===== src/rtl/sync_fifo_if.sv =====
// sync_fifo_if: push/pop handshake bundle between a producer/consumer (master) and the FIFO (slave).
interface sync_fifo_if #(parameter int DSIZE = 8) ();
   logic [DSIZE-1:0] wdata;
   logic [DSIZE-1:0] rdata;
   logic winc;
   logic wfull;
   logic rinc;
   logic rempty;
   modport master(output wdata, winc, rinc, input wfull, rdata, rempty);
   modport slave(input wdata, winc, rinc, output wfull, rdata, rempty);
endinterface


===== src/rtl/sync_fifo.sv =====
// sync_fifo: single-clock first-word-fall-through FIFO of 2**ASIZE words.
module sync_fifo #(
   parameter int DSIZE = 8,
   parameter int ASIZE = 4
) (
   input logic clk,
   input logic rst,
   sync_fifo_if.slave f
);
   logic [DSIZE-1:0] mem [2**ASIZE];
   logic [ASIZE:0] wptr;
   logic [ASIZE:0] rptr;
   logic push;
   logic pop;
   // Extra wrap bit distinguishes full from empty when the addresses coincide.
   assign f.rempty = wptr == rptr;
   assign f.wfull = (wptr[ASIZE-1:0] == rptr[ASIZE-1:0]) && (wptr[ASIZE] != rptr[ASIZE]);
   assign push = f.winc && !f.wfull;
   assign pop = f.rinc && !f.rempty;
   assign f.rdata = mem[rptr[ASIZE-1:0]];
   always_ff @(posedge clk or posedge rst) begin
      if (rst) begin
         wptr <= '0;
         rptr <= '0;
      end else begin
         wptr <= push ? wptr + 1'b1 : wptr;
         rptr <= pop ? rptr + 1'b1 : rptr;
      end
   end
   always_ff @(posedge clk) begin
      if (push) mem[wptr[ASIZE-1:0]] <= f.wdata;
   end
endmodule


===== src/flat_wrapper.sv =====
// flat-port wrapper written by rule: the top's interface ports become plain ports
module sync_fifo_flat 
#(
   parameter int DSIZE = 8,
   parameter int ASIZE = 4
)
  (clk, rst, f_wdata, f_winc, f_rinc, f_wfull, f_rdata, f_rempty);
  sync_fifo_if #(.DSIZE(DSIZE)) f_i ();
  input logic clk;
  input logic rst;
  input wire logic [$bits(f_i.wdata)-1:0] f_wdata;
  input wire logic [$bits(f_i.winc)-1:0] f_winc;
  input wire logic [$bits(f_i.rinc)-1:0] f_rinc;
  output wire logic [$bits(f_i.wfull)-1:0] f_wfull;
  output wire logic [$bits(f_i.rdata)-1:0] f_rdata;
  output wire logic [$bits(f_i.rempty)-1:0] f_rempty;
  assign f_i.wdata = f_wdata;
  assign f_i.winc = f_winc;
  assign f_i.rinc = f_rinc;
  assign f_wfull = f_i.wfull;
  assign f_rdata = f_i.rdata;
  assign f_rempty = f_i.rempty;
  sync_fifo #(.DSIZE(DSIZE), .ASIZE(ASIZE)) u_core (.clk(clk), .rst(rst), .f(f_i));
endmodule

===== config.mk =====
export PLATFORM = asap7
export DESIGN_NAME = sync_fifo_flat
export DESIGN_NICKNAME = d
export VERILOG_FILES = /design/src/rtl/sync_fifo_if.sv /design/src/rtl/sync_fifo.sv /design/src/flat_wrapper.sv
export SDC_FILE = /design/constraint.sdc
export NUM_CORES = 1
export LEC_CHECK = 0
export BUFFER_PORTS_ARGS = -buffer_cell BUFx2_ASAP7_75t_R
export CORE_MARGIN = 0.5
export CORE_UTILIZATION = 60
export CORNER = BC
export CTS_CLUSTER_SIZE = 30
export DETAILED_ROUTE_END_ITERATION = 8
export GPL_TIMING_DRIVEN = 0
export PLACE_DENSITY = 0.79
export SYNTH_ARGS = -nofsm -noshare
export SYNTH_HDL_FRONTEND = slang
export SYNTH_SLANG_ARGS = --single-unit

===== constraint.sdc =====
# times in ps, capacitances in fF
create_clock -name clk -period 260 [get_ports clk]
set_input_delay 0 -clock clk [delete_from_list [all_inputs] [get_ports clk]]
set_output_delay 0 -clock clk [all_outputs]
set_load 2 [all_outputs]

# After elaboration in Yosys (flattened, before gate mapping)
# Memory sizes are Yosys's and may differ from the RTL's.
# Index checks and enable logic that the tools add are counted.
[totals]
ff_bits = 10
mem_bits_rw = 128
inputBits = 12
out_inout_bits = 10
elab_cells = 15
mem_count = 1
[classes]
addsub = 2
eq_ne = 3
n_mux = 2
reduce_logical = 5
[memory_table]
columns = ["memory", "depth", "width", "read_ports", "rd_ports_with_merged_regs", "write_ports", "line", "source"]
rows = [
  ["u_core.mem", 16, 8, 1, 0, 1, "sync_fifo.sv:10", "logic [DSIZE-1:0] mem [2**ASIZE];"],
]
[ops]
columns = ["op", "count"]
rows = [
  ["adder 5 x 1 -> 5 bit (second input constant)", 2],
  ["== test 5 bit", 1],
  ["== test 4 bit", 1],
  ["logical AND 1 bit", 3],
  ["logical NOT 1 bit", 2],
  ["2-to-1 mux 1 bit", 2],
  ["!= test 1 bit", 1],
]

# Longest topological paths before layout
# Gate-level depths: netlist of the first run.
[depth]
ltp_word = 6
ltp_mapped = 10
mapped_depth_nobuf = 5

# Least setup slack after synthesis of the first run
# OpenSTA, ideal clock, no wires.
[synth_path]
path_kind = "reg2reg"
from = "register u_core.wptr[0]"
to = "memory u_core.mem[7][7]"
setup_time_ps = 15.0
t_arrival_ps = 209.1
t_required_ps = 245.0
slack_ps = 35.8
stages_incl_launch_ff = 10
n_path_buf = 4
period_less_slack_ps = 224.2
cell_sequence = "DFFASRHQNx1 BUFx6f XOR2x1 OR5x1 BUFx6f BUFx12f AND5x2 BUFx6f NOR2x1 AO21x2"
[synth_via]
elab_chain_cells = 6
[synth_lines]
columns = ["item", "line", "source"]
rows = [
  ["start: declaration", "sync_fifo.sv:11", "logic [ASIZE:0] wptr;"],
  ["start signal: assignment", "sync_fifo.sv:26", "wptr <= push ? wptr + 1'b1 : wptr;"],
  ["== test 4 bit", "sync_fifo.sv:17", "assign f.wfull = (wptr[ASIZE-1:0] == rptr[ASIZE-1:0]) && (wptr[ASIZE] != rptr[ASIZE]);"],
  ["logical AND 1 bit", "sync_fifo.sv:17", ""],
  ["logical NOT 1 bit", "sync_fifo.sv:18", "assign push = f.winc && !f.wfull;"],
  ["logical AND 1 bit", "sync_fifo.sv:18", ""],
  ["2-to-1 mux 1 bit", "sync_fifo.sv:31", "if (push) mem[wptr[ASIZE-1:0]] <= f.wdata;"],
  ["2-to-1 mux 1 bit (not written as such)", "sync_fifo.sv:31", ""],
  ["end: declaration", "sync_fifo.sv:10", ""],
]
# Parallel ways exist; a longest one is shown, timed or not.

# Worst setup path after layout of the first run
[layout_path]
from = "register u_core.rptr[0]"
to = "output f_rdata[3]"
[layout_via]
elab_chain_cells = 1
[layout_lines]
columns = ["item", "line", "source"]
rows = [
  ["start: declaration", "sync_fifo.sv:12", "logic [ASIZE:0] rptr;"],
  ["start signal: assignment", "sync_fifo.sv:27", "rptr <= pop ? rptr + 1'b1 : rptr;"],
  ["memory (16 x 8 bit)", "-", ""],
  ["end: declaration", "flat_wrapper.sv:15", "output wire logic [$bits(f_i.rdata)-1:0] f_rdata;"],
]
# No other way between the ends.

==> results.ini, run 1 <==
[status]
status=finished, violations left
violations=setup timing

[synthesis]
synth_cells=771
synth-seq-area-share=0.413
ys_types=29
synth-async-reset-ratio=0.0725
yosys_warnings=1
syn_avg_cell_area_sq_um=0.129
synth_commonest_cells=DFFHQNx1 (128), AO21x1 (113), NAND2x1 (88)
syn_area_sq_um=99.5
synth_top_area_frac=0.375
synth_seq_cells=138
synth_largest_area_cell=DFFHQNx1
synthTopCellsByArea=DFFHQNx1 (38%), AO21x1 (9.9%), NAND2x1 (7.7%), NOR2x1 (6.6%), OA211x2 (5.6%)
synth_ff_type=DFFHQNx1
synth_most_common_cell=DFFHQNx1

[timing]
layout_setup_ws_ps=-0.0336
slew_viol_final=0
maxSlewHeadroom=0.822
setup_viol=1
finalHoldViolations=0
tightest_slew_ps=57.0
min_period_over_period=1.00
skew_ps=3.99
hold_slack_ps=1.06
rsz0062_at_grt=true
fmax_mhz=3850
post-route-min-period_ps=260

[pwr]
power_mw=5.30
swShare=0.340
clkPwrFrac=0.161
power_frac_seq=0.357
vdd_drop_max_uv=11000
p_per_area_nw_per_um2=45900
p_int_mw=3.50
power_switching_mw=1.80
leakagePower_nw=74.8
p_comb_frac=0.481

[grt]
overflow=0
grt_pass1_vias=6554
use_m2=0.337
grt.busiest_layer=M2
grt_usage=0.145
globalRoutem4Util=0.0296
grt_use_m3=0.306
grt_max_degree=20
grt_pass1_wl_mm=3.42

[detailed_routing]
finalWirelength_mm=2.24
post_drt_wl_per_cell_um=2.29
routed-via-count=7170
firstDrtPassIters=4
detail_route.vias_per_cell=7.32
drt_iter0_markers=186
drcViolationCount=0
final_antenna_net_count=0

[final_layout]
multi_input_area_sq_um=48.1
register_area_sq_um=41.1
finalNetCount=886
stdcell_count=980
syn2layout_area_growth_pct=16.1
final_area_sq_um=115
fin_util=0.711
antenna_cells=0
layout-drive-gt1-share=0.326
fillers=838

[worst_setup_path]
timing.reg2reg.setup_slack_ps=6
path_class=flop to output port
slowest_stage=DFFASRHQNx1
end_kind=output port
cp.arrival_ps=260
required_ps=260
crit_top_cell=BUFx6f
start_kind=flop
path_cells=BUFx6f, BUFx6f, BUFx12f, NAND2x1, OA211x2, OR3x1, OA21x2, BUFx2
path_buf_inv=4
path_max_fanout=10
critPathMaxStageDelay_ps=43
path_delay_family=buffers and inverters

[clock_tree]
clock_tree.buffer_depth=2
cts.sinks=138
clk_pin_slew_ps=12
numCtsBuffers=17
insertion_delay_ps=63
htree_levels=4
cts_tree=built
clock_tree.root_cell=BUFx4

[floorplan]
start_util=0.613
die_area_sq_um=193
die_height_um=13.9
rows=47
die_x_um=13.9
core_sq_um=162
pin_count=22

[placement]
numPortBuffers=12
gp_congestion=0.621
postPlaceCellArea_sq_um=104
dp.cells=886
dp_hpwl_mm=1.57

[flow_run]
drv_cap=0

[hold_path]
hold_class=primary input to flop

stage by stage:
| stage | worst slack (ps) | setup TNS, ps |
|---|---|---|
| final | -0.0336 | -0.0336 |
| after global routing | -3.91 | -19.2 |
| after CTS | 0.891 | 0 |
| after detailed placement | 20.9 | 0 |
| after global placement | 23.4 | 0 |
| after floorplan | 35.8 | 0 |
state kept, by name (all words and copies together) (netlist names):
register     cells
u_core.rptr      5
u_core.mem     128
u_core.wptr      5
worst paths after layout:
check / startpoint / to / depth (start not counted)
worst max-delay path: u_core.rptr[0]$_DFFE_PP0P_ / f_rdata[3] / 8
worst min-delay path: f_rinc / u_core.rptr[0]$_DFFE_PP0P_ / 7
worst max register to register: u_core.rptr[2]$_DFFE_PP0P_ / u_core.mem[2][6]$_DFFE_PP_ / 11
worst min register to register: u_core.mem[14][3]$_DFFE_PP_ / u_core.mem[14][3]$_DFFE_PP_ / 1
max in group asynchronous: rst / u_core.rptr[3]$_DFFE_PP0P_ / 8
min in group asynchronous: rst / u_core.wptr[3]$_DFFE_PP0P_ / 8
cell type report:
cell class                 instances  share of cell area
tie                               10             0.00379
timing repair buffer              76              0.0511
tap                               94              0.0237
multi-input combinational        485               0.417
clock buffer                      24              0.0410
inverter                          75              0.0285
clock inverter                     7             0.00530
sequential                       138               0.356
buffer                            71              0.0736
power by group through the flow:
stage                     Clock, mW  Sequential (mW)  Combinational (mW)
after floorplan                   0             1.88                1.99
after global placement            0             1.91                2.27
after detailed placement          0             1.92                2.30
after CTS                     0.856             1.89                2.42
after global routing          0.880             1.91                2.63
final                         0.855             1.89                2.55
layout by cell type (no fill, tap or decap), types with 3 or more instances in the layout:
| cell | count |
|---|---|
| OR3x1 | 10 |
| BUFx4f | 7 |
| OA211x2 | 48 |
| AND4x1 | 7 |
| AO21x2 | 6 |
| BUFx6f | 21 |
| AND2x2 | 5 |
| TIEHIx1 | 10 |
| DFFHQNx1 | 128 |
| BUFx3 | 29 |
| XOR2x1 | 4 |
| OR4x1 | 9 |
| OAI21x1 | 26 |
| NAND2x1 | 88 |
| NAND2x2 | 5 |
| INVx1 | 74 |
| OA21x2 | 25 |
| XOR2x2 | 3 |
| XNOR2x2 | 10 |
| BUFx10 | 16 |
| AND3x1 | 41 |
| NOR2x1 | 74 |
| AO21x1 | 113 |
| INVx3 | 4 |
| AND5x2 | 5 |
| DFFASRHQNx1 | 10 |
| BUFx12f | 8 |
| BUFx2 | 84 |
worst reg2reg max path, stage delays in order (launching register included):
cell and delay (ps):
DFFASRHQNx1 43, BUFx6f 18, BUFx3 16, XOR2x1 17
OR5x1 35, BUFx6f 17, BUFx12f 17, AND5x2 31
BUFx12f 23, NAND2x2 11, BUFx2 15, OAI21x1 7
timing repair:
| action | in CTS | in global routing |
|---|---|---|
| setup buffers | 5 | 4 |
| endpoints found under the hold margin | 144 | 0 |
| setup endpoints to repair | 9 | 20 |
| hold buffers | 54 | 0 |
| gates resized for setup | 35 | 23 |
| pin swaps | 1 | 7 |
| gates cloned | 1 | 0 |
kinds of logic after synthesis:
group | count (synthesis) | share of synthesized area
AO/OA/AOI/OAI | 218 | 0.218
XOR/XNOR | 17 | 0.0280
buffers and inverters | 147 | 0.104
flip-flops | 138 | 0.413
other | 1 | 0.000440
AND/OR/NAND/NOR | 250 | 0.236
metal layers:
layer	up-vias	routed length, um	part of all wire
M3	518	1160	0.52
M5	0	40	0.018
M6	0	0	0
M4	43	260	0.12
M1	2737	-	-
M7	-	0	0
M2	3872	781	0.35
No activity file was read; power rests on OpenSTA's default activity.
==> run 2, diff against run 1 <==
- ABC_CLOCK_PERIOD_IN_PS: unset -> 260
- CAP_MARGIN: unset -> 10
- TNS_END_PERCENT: unset -> 5
==> run 2 against run 1 <==
Against the previous run:
- the run still ends with setup timing unresolved
- register-to-register slack lost 3 ps
- cell count is the same
- clock skew fell by 0.099 ps
- worst setup slack lost 2.5 ps
- via count increased by 0.20%
- count of clock-buffer cells in the layout is the same
- die area unchanged
- critical path depth unchanged
- combinational power barely moved
- critical path type unchanged
==> results.ini, run 2 (synthesis gave the netlist of run 1 again) <==
[floorplan]
die_x_um=13.9  ; unchanged
die_area_sq_um=193  ; unchanged
start_util=0.613  ; unchanged
die_height_um=13.9  ; unchanged
core_sq_um=162  ; unchanged
pin_count=22  ; unchanged
rows=47  ; unchanged

[final_layout]
layout-drive-gt1-share=0.326  ; unchanged
layout_common_cells=DFFHQNx1 (128), AO21x1 (113), NAND2x1 (88), BUFx2 (86)  ; was DFFHQNx1 (128), AO21x1 (113), NAND2x1 (88), BUFx2 (84)
syn2layout_area_growth_pct=16.0  ; was 16.1%
antenna_cells=0  ; unchanged
largest_register_ffs=128  ; unchanged
stdcell_count=980  ; unchanged
finalNetCount=886  ; unchanged
mostFrequentLayoutCell=DFFHQNx1  ; unchanged

[hold_path]
hold_depth=7  ; unchanged
min_from=f_rinc  ; unchanged
hold_end=u_core.rptr[0]$_DFFE_PP0P_  ; unchanged
hold_class=primary input to flop  ; unchanged

[worst_setup_path]
r2r-end=u_core.mem[2][6]$_DFFE_PP_  ; unchanged
path_max_fanout=10  ; unchanged
required_ps=260  ; about the same
timing.reg2reg.setup_slack_ps=3  ; was 6 ps
end_kind=output port  ; unchanged
r2r_cells=11  ; unchanged
cp.arrival_ps=263  ; was 260 ps
path_class=flop to output port  ; unchanged
r2r_start=u_core.rptr[2]$_DFFE_PP0P_  ; unchanged
start_kind=flop  ; unchanged

[timing]
post-route-min-period_ps=263  ; was 260 ps
maxSlewHeadroom=0.821  ; was 0.822
finalHoldViolations=0  ; unchanged
min_period_over_period=1.01  ; was 1.00
setup_tns_ps=-5.40  ; was -0.0336 ps
fmax_mhz=3810  ; was 3850 MHz
slew_viol_final=0  ; unchanged
tightest_slew_ps=57.3  ; was 57.0 ps
setup_viol=3  ; was 1
rsz0062_at_grt=true  ; unchanged
skew_ps=3.89  ; was 3.99 ps
layout_setup_ws_ps=-2.58  ; was -0.0336 ps

[placement]
gp_congestion=0.621  ; unchanged
numPortBuffers=12  ; unchanged
dp_hpwl_mm=1.57  ; unchanged
dp.cells=886  ; unchanged

[detailed_routing]
routed-via-count=7184  ; was 7170
drt_iter0_markers=179  ; was 186
finalWirelength_mm=2.25  ; was 2.24 mm
final_antenna_net_count=0  ; unchanged
detail_route.vias_per_cell=7.33  ; was 7.32
drcViolationCount=0  ; unchanged
post_drt_wl_per_cell_um=2.29  ; about the same
firstDrtPassIters=4  ; unchanged

[flow_run]
drv_cap=0  ; unchanged

[pwr]
power_mw=5.28  ; was 5.30 mW
leakagePower_nw=74.7  ; was 74.8 nW
p_per_area_nw_per_um2=45800  ; was 45900 nW/um^2
vdd_drop_max_uv=11000  ; about the same

[clock_tree]
clk_pin_slew_ps=12  ; about the same
cts_tree=built  ; unchanged
numCtsBuffers=17  ; unchanged
cts.sinks=138  ; unchanged
clock_tree.root_cell=BUFx4  ; unchanged
clock_tree.buffer_depth=2  ; unchanged
htree_levels=4  ; unchanged
insertion_delay_ps=62  ; was 63 ps

[grt]
grt_pass1_wl_mm=3.43  ; was 3.42 mm
grt_pass1_vias=6550  ; was 6554
grt_usage=0.146  ; was 0.145
grt_max_degree=20  ; unchanged
overflow=0  ; unchanged

[status]
violations=setup timing  ; unchanged
status=finished, violations left  ; unchanged

-- run 2: worst max-delay path by stage --
stage / cells after the start / to / startpoint / slack (ps)
floorplan: 9 / u_core.mem[7][7]$_DFFE_PP_ / u_core.wptr[0]$_DFFE_PP0P_ / 36
global placement: 9 / u_core.mem[1][6]$_DFFE_PP_ / u_core.wptr[0]$_DFFE_PP0P_ / 23
detailed placement: 9 / u_core.mem[1][6]$_DFFE_PP_ / u_core.wptr[0]$_DFFE_PP0P_ / 21
CTS: 11 / u_core.mem[2][6]$_DFFE_PP_ / u_core.wptr[0]$_DFFE_PP0P_ / 0.8
global route: 8 / f_rdata[2] / u_core.rptr[2]$_DFFE_PP0P_ / -5
finish: 8 / f_rdata[3] / u_core.rptr[0]$_DFFE_PP0P_ / -3
-- run 2: metal layers --
layer / routed length (um) / GRT usage / vias to the layer above
M5: 55 / 0.0370 / 2
M3: 1140 / 0.304 / 525
M1: - / - / 2736
M4: 270 / 0.0292 / 51
M2: 777 / 0.339 / 3870
M7: 0 / 0 / -
M6: 0 / 0 / 0
-- run 2: cell type report --
class / count / area (sq um)
fill: 820 / 47.0
clock buffer: 24 / 4.74
tie: 10 / 0.437
sequential: 138 / 41.1
tap: 94 / 2.74
multi-input combinational: 485 / 48.1
buffer: 71 / 8.35
clock inverter: 7 / 0.612
timing repair buffer: 76 / 5.93
inverter: 75 / 3.30
-- run 2: critical path, cell delays in order (launching register included) --
cell and delay [ps]:
DFFASRHQNx1 43, BUFx6f 19, BUFx12f 17, BUFx12f 15, NAND2x1 8, OA211x2 28, OR3x1 25, OA21x2 19
BUFx2 15
-- run 2: per-stage QoR --
step           setup WS, ps   util  instance area, sq um  hold slack (ps)
3_3_place_gp           23.4  0.637                   104             12.7
5_1_grt               -5.47  0.710                   115             3.23
3_5_place_dp           20.9  0.637                   104             13.3
4_1_cts               0.795  0.702                   114           0.0666
2_1_floorplan          35.8      -                  99.9            -1.90
6_report              -2.58  0.710                   115             2.96
-- run 2: timing repair --
item / CTS / global route
setup buffers: 2 / 5
resized for setup: 36 / 21
cloned: 1 / 0
endpoints found under the setup margin: 9 / 10
pin swaps: 1 / 6
hold endpoints to repair: 144 / 0
hold buffers: 56 / 0
-- run 2: where the power goes --
group	total, mW	switching (mW)	leakage [nW]	internal (mW)
registers	1.89	0.307	20.9	1.59
logic	2.53	1.16	48.9	1.38
clock network	0.853	0.335	4.93	0.519
